==> config.mk <==
export PLATFORM = ihp-sg13g2
export DESIGN_NAME = fifo_rd_streamer
export DESIGN_NICKNAME = d
export VERILOG_FILES = /design/src/rtl/fifo_rd_streamer_pkg.sv /design/src/rtl/fifo_rd_streamer_skid.sv /design/src/rtl/fifo_rd_streamer.sv
export SDC_FILE = /design/constraint.sdc
export NUM_CORES = 1
export LEC_CHECK = 0
export BUFFER_PORTS_ARGS = -buffer_cell sg13g2_buf_2
export CAP_MARGIN = 20
export CORE_MARGIN = 17
export CORE_UTILIZATION = 50
export CTS_CLUSTER_SIZE = 5
export DETAILED_ROUTE_END_ITERATION = 10
export PLACE_DENSITY = 0.82
export REMOVE_ABC_BUFFERS = 1
export SETUP_SLACK_MARGIN = 0.05
export SYNTH_ARGS = -nofsm -noshare
export SYNTH_HDL_FRONTEND = slang
export SYNTH_SLANG_ARGS = --single-unit
==> constraint.sdc <==
create_clock -name clk -period 1.3 [get_ports clk]
set_input_delay 0.065 -clock clk [delete_from_list [all_inputs] [get_ports clk]]
set_output_delay 0.065 -clock clk [all_outputs]
set_load 0.02 [all_outputs]
==> src/rtl/fifo_rd_streamer_pkg.sv <==
// FIFO_pkg: shared FIFO word width, read-streamer depth and word type
package FIFO_pkg;
  localparam int FIFO_WIDTH = 16;
  localparam int RD_STREAMER_DEPTH = 2;
  typedef logic [FIFO_WIDTH-1:0] rd_word_t;
endpackage

==> src/rtl/fifo_rd_streamer_skid.sv <==
// rd_skid_buf: 2-entry register buffer; push/pop/flush in, occupancy and head word out
// Ports: clk, rst (sync flush), push + push_data (write at tail), pop (retire head),
//        count (0..2), head_data (registered head entry, zero after flush)
module rd_skid_buf import FIFO_pkg::*; #(
  parameter int W = FIFO_WIDTH
) (
  input  logic         clk,
  input  logic         rst,
  input  logic         push,
  input  logic         pop,
  input  logic [W-1:0] push_data,
  output logic [1:0]   count,
  output logic [W-1:0] head_data
);
  logic [W-1:0] mem_q [RD_STREAMER_DEPTH];
  logic [W-1:0] mem_d [RD_STREAMER_DEPTH];
  logic head_q, head_d, tail_q, tail_d;
  logic [1:0] count_q, count_d;
  always_comb begin
    mem_d = mem_q;
    if (push) mem_d[tail_q] = push_data;
    head_d = pop ? ~head_q : head_q;
    tail_d = push ? ~tail_q : tail_q;
    count_d = count_q + {1'b0, push} - {1'b0, pop};
  end
  always_ff @(posedge clk) begin
    if (rst) begin
      mem_q <= '{default: '0};
      head_q <= 1'b0;
      tail_q <= 1'b0;
      count_q <= 2'd0;
    end else begin
      mem_q <= mem_d;
      head_q <= head_d;
      tail_q <= tail_d;
      count_q <= count_d;
    end
  end
  assign count = count_q;
  assign head_data = mem_q[head_q];
endmodule

==> src/rtl/fifo_rd_streamer.sv <==
// fifo_rd_streamer: turns FIFO rd_en/data_out (1-cycle latency) into a bubble-free valid/ready stream
// Ports: clk, rst (sync, active high), enable, fifo_empty, fifo_underflow, fifo_data_out in;
//        fifo_rd_en, m_data, m_valid out; m_ready in; rd_count, err_underflow out.
// Macro FIFO_RD_STREAMER_PERF_EN adds saturating stall_cycles / starve_cycles outputs.
module fifo_rd_streamer #(
  parameter int FIFO_WIDTH = FIFO_pkg::FIFO_WIDTH,
  parameter int CNT_WIDTH  = 16
) (
  input  logic                  clk,
  input  logic                  rst,
  input  logic                  enable,
  input  logic                  fifo_empty,
  input  logic                  fifo_underflow,
  input  logic [FIFO_WIDTH-1:0] fifo_data_out,
  output logic                  fifo_rd_en,
  output logic [FIFO_WIDTH-1:0] m_data,
  output logic                  m_valid,
  input  logic                  m_ready,
  output logic [CNT_WIDTH-1:0]  rd_count,
`ifdef FIFO_RD_STREAMER_PERF_EN
  output logic [CNT_WIDTH-1:0]  stall_cycles,
  output logic [CNT_WIDTH-1:0]  starve_cycles,
`endif
  output logic                  err_underflow
);
  logic inflight_q, inflight_d, pop, err_q, err_d;
  logic [1:0] buf_count;
  logic [2:0] occ;
  logic [CNT_WIDTH-1:0] rd_count_q, rd_count_d;
  rd_skid_buf #(.W(FIFO_WIDTH)) u_buf (
    .clk       (clk),
    .rst       (rst),
    .push      (inflight_q),
    .pop       (pop),
    .push_data (fifo_data_out),
    .count     (buf_count),
    .head_data (m_data)
  );
  // occ is the occupancy left after this cycle's pop; reading only when it is <= 1
  // keeps buffered + in-flight words within the two buffer slots.
  always_comb begin
    m_valid = buf_count != 2'd0;
    pop = m_valid & m_ready;
    occ = {1'b0, buf_count} + {2'b0, inflight_q} - {2'b0, pop};
    fifo_rd_en = ~rst & enable & ~fifo_empty & (occ <= 3'd1);
    inflight_d = fifo_rd_en;
    rd_count_d = rd_count_q + {{(CNT_WIDTH-1){1'b0}}, pop};
    err_d = err_q | fifo_underflow;
  end
  always_ff @(posedge clk) begin
    if (rst) begin
      inflight_q <= 1'b0;
      rd_count_q <= '0;
      err_q <= 1'b0;
    end else begin
      inflight_q <= inflight_d;
      rd_count_q <= rd_count_d;
      err_q <= err_d;
    end
  end
  assign rd_count = rd_count_q;
  assign err_underflow = err_q;
`ifdef FIFO_RD_STREAMER_PERF_EN
  logic [CNT_WIDTH-1:0] stall_q, stall_d, starve_q, starve_d;
  always_comb begin
    stall_d = stall_q + {{(CNT_WIDTH-1){1'b0}}, m_valid & ~m_ready & ~&stall_q};
    starve_d = starve_q + {{(CNT_WIDTH-1){1'b0}}, enable & fifo_empty & ~m_valid & ~&starve_q};
  end
  always_ff @(posedge clk) begin
    if (rst) begin
      stall_q <= '0;
      starve_q <= '0;
    end else begin
      stall_q <= stall_d;
      starve_q <= starve_d;
    end
  end
  assign stall_cycles = stall_q;
  assign starve_cycles = starve_q;
`endif
endmodule

## Word level (Yosys, flattened, before mapping)

Index checks and enable logic that the tools add are counted.

- Muxes and demuxes: 6
- Magnitude comparators: 4
- $add $sub $neg: 5
- Reduce and logical (&&, ||, !) cells: 2
- Bitwise logic cells: 11

Operators with widths:

| cell | number |
|---|---|
| $mux W16 | 4 |
| $bwmux W32 | 1 |
| $add A16 B1 Y16 | 1 |
| $demux W16 S1 | 1 |
| $and A1 B1 Y1 | 4 |
| $ge A2 B2 Y1 const B | 2 |
| $not A1 Y1 | 4 |
| $not A1 Y2 | 2 |
| $add A2 B1 Y3 | 1 |
| $le A3 B1 Y1 const B | 1 |
| $sub A3 B1 Y3 | 1 |
| $add A2 B1 Y2 | 1 |
| $lt A2 B1 Y1 const B | 1 |
| $reduce_bool A2 Y1 | 1 |
| $sub A2 B1 Y2 | 1 |
| $logic_and A1 B1 Y1 | 1 |
| $or A1 B1 Y1 | 1 |

- Output and inout port bits: 35
- Logic and storage cells: 36
- Flip-flop bits (word level): 54
- Bits of input ports: 22

## Logic depth before layout (Yosys ltp)

Gate-level depths: netlist of run 1.

- Depth in word-level cells: 6
- Depth in mapped cells: 6

## Hierarchy

From an unflattened synthesis of run 1, not the netlist that was laid out.

- Cell total of the unflattened synthesis: 279
- Area, all modules: 4964.2 sq um

Modules (own cells, without submodules):

| module | seq. area each (sq um) | cells an instance | times used | area each (sq um) |
|---|---|---|---|---|
| rd_skid_buf | 1763.6 | 179 | 1 | 3264.1 |
| fifo_rd_streamer | 881.8 | 100 | 1 | 1700.1 |

## Least setup slack after synthesis of run 1

No wires, ideal clock.

- Path type: flip-flop to flip-flop
- From: register rd_count_q[1], in the netlist rd_count[1]
- To: register rd_count_q[15], in the netlist rd_count[15]
- Clock period less this slack: 1.125 ns
- Stages on the path, launching flop included: 5
- Setup slack: 0.175 ns
- Data arrival time: 1.006 ns
- Cells stage by stage: dfrbpq_1 > nand3_1 > nor4_2 > nand4_1 > mux2_1

- Cells in the longest elaborated chain, start to end: 1

RTL lines:

| item | RTL line | source |
|---|---|---|
| start, declared | fifo_rd_streamer.sv:29 | `logic [CNT_WIDTH-1:0] rd_count_q, rd_count_d;` |
| start signal, assigned | fifo_rd_streamer.sv:57 | `rd_count_q <= rd_count_d;` |
| $add A16 B1 Y16 | fifo_rd_streamer.sv:47 | `rd_count_d = rd_count_q + {{(CNT_WIDTH-1){1'b0}}, pop};` |

Every way passes these cells.
A chain may end at the register's enable or synchronous reset.

## Worst setup path after layout of run 1

- From: register u_buf.count_q[1], in the netlist u_buf.count[1]
- To: register rd_count_q[10], in the netlist rd_count[10]

- Cells in the longest elaborated chain, start to end: 3

RTL lines:

| item | RTL line | source |
|---|---|---|
| start, declared | fifo_rd_streamer_skid.sv:18 | `logic [1:0] count_q, count_d;` |
| start signal, assigned | fifo_rd_streamer_skid.sv:36 | `count_q <= count_d;` |
| $reduce_bool A2 Y1 | fifo_rd_streamer.sv:42 | `m_valid = buf_count != 2'd0;` |
| $and A1 B1 Y1 | fifo_rd_streamer.sv:43 | `pop = m_valid & m_ready;` |
| $add A16 B1 Y16 | fifo_rd_streamer.sv:47 |  |

Every way passes these cells.

==> metrics.md, run 1 <==
| Metric | Value |
|---|---|
| Placeable core area | between 0.009 and 0.01 mm2 |
| Final Net Count | roughly 440 |
| Post-DR wirelength/cell | 20.3 um |
| Filler cell count | roughly 460 |
| Unrepaired setup endpoints after global routing | false |
| Tap Count | 0 |
| Global-route wire length before repair | ~14 mm |
| Max-cap violations | 0 |
| Data required time of the worst path | about 1.4 ns |
| Syn Inst Count | 276 |
| TritonCTS clock tree | done |
| DR pass1 iterations | 5 |
| Setup tns final | 0 ns |
| Avg Inst Size Synth | around 17 um2 |
| Die height | roughly 130 um |
| Final setup fails | 0 |
| Result of the run | complete, no violations |
| Die area | between 0.015 and 0.02 mm2 |
| Final Hold Viols | 0 |
| F_max | just under 900 MHz |
| Vias in the first global route | around 2200 |
| Most frequent cells in the layout | nand2_1 (68), buf_2 (58), dfrbpq_1 (54), tiehi (54), a21oi_1 (42) |
| Initial Util | between 50% and 60% |
| HP Class | input port to register |
| Post-Syn Area | around 0.0047 mm2 |
| Root Buffer | buf_4 |
| Power per Cell Area | approximately 500 mW/mm2 |
| Area grow syn2layout | 26.4% |
| Slew Viols, Final | 0 |
| Min Tclk post-route | 1.14 ns |
| Die X-Extent | 131 um |
| Critical path class | register to register |
| #FFs+latches synth | between 50 and 60 |
| CTS Buf Count | 9 |
| Synth warn | 1 |
| WP data arrival | approximately 1.3 ns |
| Distinct cells, synth | 27 |
| Commonest non-fill, non-tap cell in the layout | nand2_1 |
| Global route overflow | 0 |
| WL final | ~8.4 mm |
| GP Congestion | between 0.5 and 0.6 |
| Area leader, netlist | dfrbpq_1 |
| # diodes | 0 |
| Clk pin slew, worst setup/hold paths | roughly 0.050 ns |
| FP Rows | 25 |
| I/O pins | 57 |
| 1st-iter DRT viols | 151 |
| H-tree depth | 3 |
| Relative slew slack | roughly nine tenths |
| Period utilization | between 80 and 90% |
| Worst skew pair latency | ~0.23 ns |
| CP max FO | 8 |
| Post-synthesis sequential area ratio | between 50 and 60% |
| Remaining antenna violation count | 0 |
| Leak | between 0.2 and 0.25 uW |
| Sink Count | 54 |
| Largest net degree at the start of global routing | 9 |
| Synth top area share | a little under three fifths |
| Measured slew at the worst slew-check pin | 0.226 ns |
| GRT Overall Usage | approximately 7% |
| Area contributors post-synth | dfrbpq_1 (56%), nand2_1 (10%), a21oi_1 (8.1%) |
| Bufs on Longest Clock Path | 2 |
| Via count | approximately 2100 |
| DRC Markers | 0 |
| PortBufs | 56 |
| Share of post-route cells with drive strength above 1 | roughly 16% |
| Post-DP HPWL | approximately 6.5 mm |
| Final clock skew | 0.00337 ns |
| Main synth FF type | dfrbpq_1 |
| Crit end category | register |
| Peak supply drop | ~0.0034 V |
| Max-fanout violation count | 0 |
| Via-per-instance ratio | roughly 5.2 |
| Startpoint types | register |
| Initial antenna violation count | 0 |
| Final core occ | between 60% and 70% |
[cell usage after synthesis (all sizes together) (5+ instances only)]
| cell | number |
|---|---|
| a21oi | 42 |
| buf | 18 |
| dfrbpq | 54 |
| inv | 7 |
| mux2 | 18 |
| nand2 | 68 |
| nand3 | 5 |
| nor2 | 17 |
| nor2b | 5 |
| o21ai | 7 |
| or3 | 5 |
| xnor2 | 7 |
[metal layers]
| metal | global-route usage [%] | routed length, um | vias to the layer above |
|---|---|---|---|
| Metal1 | - | - | 1182 |
| Metal2 | 18.3 | 4650 | 937 |
| Metal5 | 0 | 1 | - |
| Metal4 | 0 | 101 | 2 |
| Metal3 | 10.3 | 3650 | 22 |
[final timing paths]
| path | start | end | slack [ns] | cells after the start |
|---|---|---|---|---|
| max | u_buf.count[1] | rd_count[10] | 0.16 | 5 |
| min | fifo_data_out[12] | u_buf.mem_q[28] | 0.01 | 3 |
| max reg2reg | u_buf.count[1] | rd_count[10] | 0.16 | 5 |
| min reg2reg | u_buf.mem_q[3] | u_buf.mem_q[3] | 0.30 | 2 |
[report_power, final]
group	switching (uW)	internal [uW]
Combinational	93.9	76.2
Sequential	12.0	2270
Clock	342	260
[state kept, by name, indices dropped and copies added, names as in the netlist]
register / flops
u_buf.mem_q: 32
inflight_q: 1
u_buf.tail_q: 1
u_buf.count: 2
rd_count: 16
u_buf.head_q: 1
err_underflow: 1
[area by class of cell]
| cell class | instances | area [um2] | share of cell area (%) |
|---|---|---|---|
| flip-flops and latches | 54 | 2650 | 44.3 |
| tie cells | 54 | 392 | 6.56 |
| inverters | 7 | 38.1 | 0.638 |
| clock buffers | 9 | 131 | 2.19 |
| repair buffers | 92 | 855 | 14.3 |
| multi-input cells | 196 | 1900 | 31.9 |
| clock inverters | 2 | 10.9 | 0.182 |
[per-stage QoR]
stage	cells	hold WS, ns	worst slack [ns]	instance area, um2	total power, uW
final	414	0.00952	0.157	5970	3060
after global routing	414	0.00204	0.0556	5970	3160
after CTS	409	0.000623	0.0963	5900	3070
after detailed placement	393	0.200	0.140	5680	2470
after global placement	393	0.198	0.194	5680	2460
after floorplan	311	0.118	0.174	4980	2390
[kinds of logic (layout without fill, tap and decap cells)]
kind of cell           count (synthesis)  count (layout)  share of synthesized area (%)
buffers and inverters                 25             110                           3.65
AO/OA/AOI/OAI                         50              50                           9.67
other                                  1              54                          0.153
flip-flops                            54              54                           55.9
XOR/XNOR                               9               9                           2.76
AND/OR/NAND/NOR                      119             119                           20.9
multiplexers                          18              18                           6.91
[worst max-delay path, cell delays in order (launching register included)]
cell,delay (ns)
dfrbpq_1,0.24
o21ai_1,0.15
or4_1,0.23
buf_1,0.16
or3_1,0.17
a21oi_1,0.08
[what timing repair did]
item | 4_1_cts | 5_1_grt
resized for setup | 0 | 1
setup buffers | 0 | 1
hold endpoints to repair | 4 | 4
setup endpoints to repair | 0 | 10
hold buffers | 5 | 4
No activity file was read; power rests on OpenSTA's default activity.
==> inputs of run 2 (changes only) <==
Settings changed: CTS_CLUSTER_DIAMETER set to 80, PLACE_DENSITY 0.82 to 0.86.
==> metrics.md, run 2 (synthesis gave the netlist of run 1 again) <==
| Metric | Value |
|---|---|
| Post-DR wirelength/cell | 20.4 um (+0.63%) |
| Largest net degree at the start of global routing | 9 (unchanged) |
| Bufs on Longest Clock Path | 2 (unchanged) |
| CP bufs+invs | 1 (unchanged) |
| CP Cell Sequence | nand2_1 -> or4_1 -> buf_1 -> or3_1 -> a21oi_1 |
| Via-per-instance ratio | 5.26 (+1.6%) |
| Power per Cell Area | 507 mW/mm2 (-0.85%) |
| PortBufs | 56 (unchanged) |
| Total net switching power | 449 uW (+0.15%) |
| Int Pwr | 2610 uW (+0.25%) |
| Die X-Extent | 131 um (unchanged) |
| Placement Cell Area | 0.00569 mm2 (+0.16%) |
| Max-fanout violation count | 0 (unchanged) |
| Sink Count | 54 (unchanged) |
| Fin cells | 418 (+0.97%) |
| Result of the run | complete, no violations |
| Slowest CP cell | or4_1 |
| I/O pins | 57 (unchanged) |
| Worst R2R Start | rd_count[3] |
| GRT Overall Usage | 7.02% (+0.12 points) |
| GP Congestion | 0.490 (-2.7%) |
| Final clock skew | 0.00594 ns (+0.00257 ns) |
| Critical path startpoint | rd_count[3] |
| CP max FO | 8 (unchanged) |
| Die height | 131 um (unchanged) |
| HP Class | input port to register |
| Top Family by Delay on Critical Path | simple AND/OR/NAND/NOR gates |
| Clk pin slew, worst setup/hold paths | 0.05 ns (about the same) |
| Unrepaired setup endpoints after global routing | false |
| Global-route wire length before repair | 13.7 mm (+0.48%) |
| Placed insts | 394 (+0.25%) |
| Max-cap violations | 0 (unchanged) |
| Reg power frac | 74.5% (-0.2 points) |
| Switching part of the total power | 14.7% (about the same) |
| Placeable core area | 0.00916 mm2 (unchanged) |
| F_max | 862 MHz (-1.5%) |
| Critical path class | register to register |
| Root Buffer | buf_4 |
| Area grow syn2layout | 27.7% |
| Peak supply drop | 0.0115 V (+240%) |
| Commonest non-fill, non-tap cell in the layout | nand2_1 |
| Final Net Count | 440 (+0.92%) |
| Tap Count | 0 (unchanged) |
| TritonCTS clock tree | done |
| H-tree depth | 3 (unchanged) |
| FP Rows | 25 (unchanged) |
| Combinational group share of total power | 5.9% (+0.3 points) |
| Resize count post-CTS | 0 (unchanged) |
| Crit end category | register |
| Share of post-route cells with drive strength above 1 | 16.3% (-0.16 points) |
| Startpoint types | register |
| Initial antenna violation count | 0 (unchanged) |
| Filler cell count | 467 (+1.3%) |
| Global route overflow | 0 (unchanged) |
| Worst skew pair latency | 0.23 ns (about the same) |
| Via count | 2198 (+2.6%) |
| DR pass1 iterations | 4 (-1) |
| Die area | 0.0172 mm2 (unchanged) |
| Hold path start | rst |
| Setup tns final | 0 ns (unchanged) |
| Min Tclk post-route | 1.16 ns (+0.0173 ns) |
| Worst path max stage delay | 0.27 ns (+0.03 ns) |
| PnR Total Power | 3060 uW (+0.23%) |
| Remaining antenna violation count | 0 (unchanged) |
| Post-DP HPWL | 6.78 mm (+3.8%) |
| Data required time of the worst path | 1.40 ns (about the same) |
| # Post-CTS Setup Buffers | 0 (unchanged) |
| Period utilization | 89.3% (+1.3 points) |
| Slew Viols, Final | 0 (unchanged) |
| Part of the power in the clock network | 19.6% (about the same) |
| Leak | 0.222 uW (-1.9%) |
| WL final | 8.54 mm (+1.6%) |
| Final Hold Viols | 0 (unchanged) |
| Max reg flops | 32 (unchanged) |
| 1st-iter DRT viols | 93 (-38%) |
| # diodes | 0 (unchanged) |
| Relative slew slack | 92.4% (+1.4 points) |
| Final setup fails | 0 (unchanged) |
| # hold bufs at CTS | 7 (+2) |
| Biggest register | u_buf.mem_q |
| Initial Util | 51.6% (unchanged) |
| Fin area | 0.00604 mm2 (+1.1%) |
| WP data arrival | 1.26 ns (about the same) |
| Measured slew at the worst slew-check pin | 0.192 ns (-0.0340 ns) |
| Most frequent cells in the layout | nand2_1 (68), buf_2 (58), dfrbpq_1 (54), tiehi (54), a21oi_1 (42) |
| CTS Buf Count | 9 (unchanged) |
| DRC Markers | 0 (unchanged) |
| Vias in the first global route | 2256 (+0.45%) |
-- run 2: cell types whose count changed in the layout (fill, tap and decap cells not counted) --
| cell | delta |
|---|---|
| dlygate4sd3_1 | +4 |
-- run 2: worst reg2reg max path: cells and delay by family (launching register included) --
family          cells  stage delay [ns]
flops               1             0.23
compound gates      1             0.08
simple gates        3             0.56
buf+inv             1             0.16
-- run 2: final timing paths --
kind | end | slack, ns | cells after the start
min | u_buf.count[0] | 0.01 | 2
max | rd_count[9] | 0.14 | 5
min reg2reg | u_buf.mem_q[15] | 0.30 | 2
max reg2reg | rd_count[9] | 0.14 | 5
-- run 2: power by group through the flow --
stage	combinational, uW	sequential, uW	clock [uW]
global placement	150	2310	0
detailed placement	153	2310	0
CTS	166	2280	628
floorplan	71.8	2320	0
global route	200	2280	690
finish	180	2280	601
-- run 2: final cells by class --
| cell class | count | area, um2 | share of cell area (%) |
|---|---|---|---|
| clock buffer | 9 | 131 | 2.16 |
| clock inverter | 2 | 10.9 | 0.180 |
| inverter | 7 | 38.1 | 0.631 |
| multi-input combinational | 196 | 1900 | 31.5 |
| sequential | 54 | 2650 | 43.8 |
| tie | 54 | 392 | 6.49 |
| timing repair buffer | 96 | 920 | 15.2 |
-- run 2: routing by layer --
| metal | share of wire, % | wire length (um) | vias to the layer above | GRT usage (%) |
|---|---|---|---|---|
| Metal5 | 0.094 | 8 | - | 0 |
| Metal4 | 3.1 | 261 | 4 | 0.0817 |
| Metal3 | 42 | 3620 | 48 | 10.8 |
| Metal2 | 54 | 4650 | 948 | 18.2 |
| Metal1 | - | - | 1198 | - |
-- run 2: through the flow --
step | setup WS, ns | util [%] | hold slack [ns]
floorplan | 0.174 | - | 0.118
global placement | 0.245 | 62.1 | 0.194
detailed placement | 0.164 | 62.1 | 0.200
CTS | 0.144 | 64.9 | 0.00281
global route | 0.0551 | 65.9 | 0.0000936
finish | 0.140 | 65.9 | 0.0100
==> inputs of run 3 (changes only) <==
Settings changed: PLACE_DENSITY 0.86 to 0.74.
==> metrics.md, run 3 (synthesis gave the netlist of run 1 again) <==
| Metric | Value |
|---|---|
| Final clock skew | 0.00536 ns (-0.000584 ns) |
| H-tree depth | 3 (unchanged) |
| Post-Place Worst Slack | 0.121 ns (-0.0425 ns) |
| Worst hold margin | 0.0114 ns (+0.00139 ns) |
| Fin area | 0.00611 mm2 (+1.2%) |
| CTS Buf Count | 9 (unchanged) |
| Via count | 2211 (+0.59%) |
| PortBufs | 56 (unchanged) |
| Int Pwr | 2620 uW (+0.25%) |
| Total net switching power | 453 uW (+0.90%) |
| GP Congestion | 0.507 (+3.5%) |
| CP max FO | 5 (-3) |
| Final Net Count | 445 (+1.1%) |
| HP Class | input port to register |
| Remaining antenna violation count | 0 (unchanged) |
| Area grow syn2layout | 29.3% |
| Part of the power in the clock network | 19.7% (about the same) |
| Post-DP HPWL | 6.67 mm (-1.6%) |
| F_max | 852 MHz (-1.1%) |
| Initial Util | 51.6% (unchanged) |
| Tap Count | 0 (unchanged) |
| CP Cell Sequence | nand3_1 -> or4_1 -> buf_1 -> or3_1 -> a21oi_1 |
| Final setup fails | 0 (unchanged) |
| 1st-iter DRT viols | 94 (+1.1%) |
| Final setup margin | 0.127 ns (-0.0130 ns) |
| Worst path max stage delay | 0.27 ns (about the same) |
| Share of post-route cells with drive strength above 1 | 16.3% (+0.044 points) |
| Slowest CP cell | or4_1 |
| Data required time of the worst path | 1.41 ns (about the same) |
| Most frequent cells in the layout | nand2_1 (68), buf_2 (58), tiehi (54), dfrbpq_1 (53), a21oi_1 (42) |
| Reg power frac | 74.2% (-0.3 points) |
| Final Hold Viols | 0 (unchanged) |
| Crit path depth | 5 (unchanged) |
| Biggest register | u_buf.mem_q |
| # diodes | 0 (unchanged) |
| Die area | 0.0172 mm2 (unchanged) |
| Measured slew at the worst slew-check pin | 0.295 ns (+0.103 ns) |
| Peak supply drop | 0.00570 V (-50%) |
| Post-DR wirelength/cell | 20.6 um (+1.0%) |
| I/O pins | 57 (unchanged) |
| Worst Reg2Reg Path Length in Cells | 5 (unchanged) |
| Hold Path Cell Cnt | 3 (+1) |
| Critical path class | register to register |
| FP Rows | 25 (unchanged) |
| Die height | 131 um (unchanged) |
| Min Tclk post-route | 1.17 ns (+0.0130 ns) |
| Initial antenna violation count | 0 (unchanged) |
| Period utilization | 90.3% (+1.0 points) |
| Worst skew pair latency | 0.23 ns (about the same) |
| Result of the run | complete, no violations |
| Slew Viols, Final | 0 (unchanged) |
| Unrepaired setup endpoints after global routing | false |
| Sink Count | 54 (unchanged) |
| Max reg flops | 32 (unchanged) |
| Power per Cell Area | 503 mW/mm2 (-0.88%) |
| Max-cap violations | 0 (unchanged) |
| Setup tns final | 0 ns (unchanged) |
| Global route overflow | 0 (unchanged) |
| WL final | 8.73 mm (+2.2%) |
| Vias in the first global route | 2307 (+2.3%) |
| Max-fanout violation count | 0 (unchanged) |
| Clk pin slew, worst setup/hold paths | 0.05 ns (about the same) |
| Commonest non-fill, non-tap cell in the layout | nand2_1 |
| Combinational group share of total power | 6.1% (+0.2 points) |
| Placeable core area | 0.00916 mm2 (unchanged) |
| Die X-Extent | 131 um (unchanged) |
| Relative slew slack | 88.2% (-4.1 points) |
| Startpoint types | register |
| Top Family by Delay on Critical Path | simple AND/OR/NAND/NOR gates |
| Bufs on Longest Clock Path | 2 (unchanged) |
| Via-per-instance ratio | 5.23 (-0.60%) |
| Placed insts | 392 (-0.51%) |
| DR pass1 iterations | 4 (unchanged) |
| Global-route wire length before repair | 14.0 mm (+2.2%) |
| TritonCTS clock tree | done |
| CP bufs+invs | 1 (unchanged) |
| Largest net degree at the start of global routing | 9 (unchanged) |
| Root Buffer | buf_4 |
| Switching part of the total power | 14.7% (+0.081 points) |
| Placement Cell Area | 0.00567 mm2 (-0.26%) |
| WP data arrival | 1.28 ns (+0.02 ns) |
| GRT Overall Usage | 7.16% (+0.14 points) |
| DRC Markers | 0 (unchanged) |
| Leak | 0.216 uW (-3.1%) |
| Fin cells | 423 (+1.2%) |
| Crit end category | register |
-- run 3: cell types whose count changed in the layout (fill, tap and decap cells not counted) --
cell and change:
dlygate4sd3_1 +4, dfrbpq_2 +1, dfrbpq_1 -1, buf_1 +1
-- run 3: area by class of cell --
class,count,area [um2]
timing repair buffer,101,992
clock inverter,2,10.9
multi-input combinational,196,1900
clock buffer,9,131
inverter,7,38.1
tie,54,392
fill,480,3050
sequential,54,2650
-- run 3: tightest hold or removal path, stage by stage --
cell and delay [ns]:
buf_2 0.07, nand2_1 0.03, a21oi_1 0.05
-- run 3: what timing repair did --
action	4_1_cts	5_1_grt
endpoints found under the setup margin	0	2
endpoints found under the hold margin	18	4
setup buffers	0	3
hold buffers	14	3
resized for setup	0	1
-- run 3: path summary, 6_finish.rpt --
| kind | start | to | slack, ns |
|---|---|---|---|
| max reg2reg | rd_count[1] | rd_count[9] | 0.13 |
| min | fifo_data_out[15] | u_buf.mem_q[31] | 0.01 |
| max | rd_count[1] | rd_count[9] | 0.13 |
| min reg2reg | u_buf.mem_q[27] | u_buf.mem_q[27] | 0.30 |
-- run 3: routing by layer --
layer,global-route usage [%],part of all wire (%),wire length (um)
Metal5,0,0.46,40
Metal4,0.163,2.3,197
Metal3,10.9,43,3710
Metal2,18.5,55,4780
-- run 3: power groups by stage --
stage	clock, uW	combinational, uW	sequential, uW
3_5_place_dp	0	154	2310
3_3_place_gp	0	152	2310
6_report	605	186	2280
5_1_grt	689	207	2280
4_1_cts	624	180	2280
2_1_floorplan	0	71.8	2320
-- run 3: per-stage QoR --
stage,util (%),power (uW)
finish,66.7,3070
global placement,61.9,2470
CTS,65.9,3090
detailed placement,61.9,2470
floorplan,-,2390
global route,66.7,3180
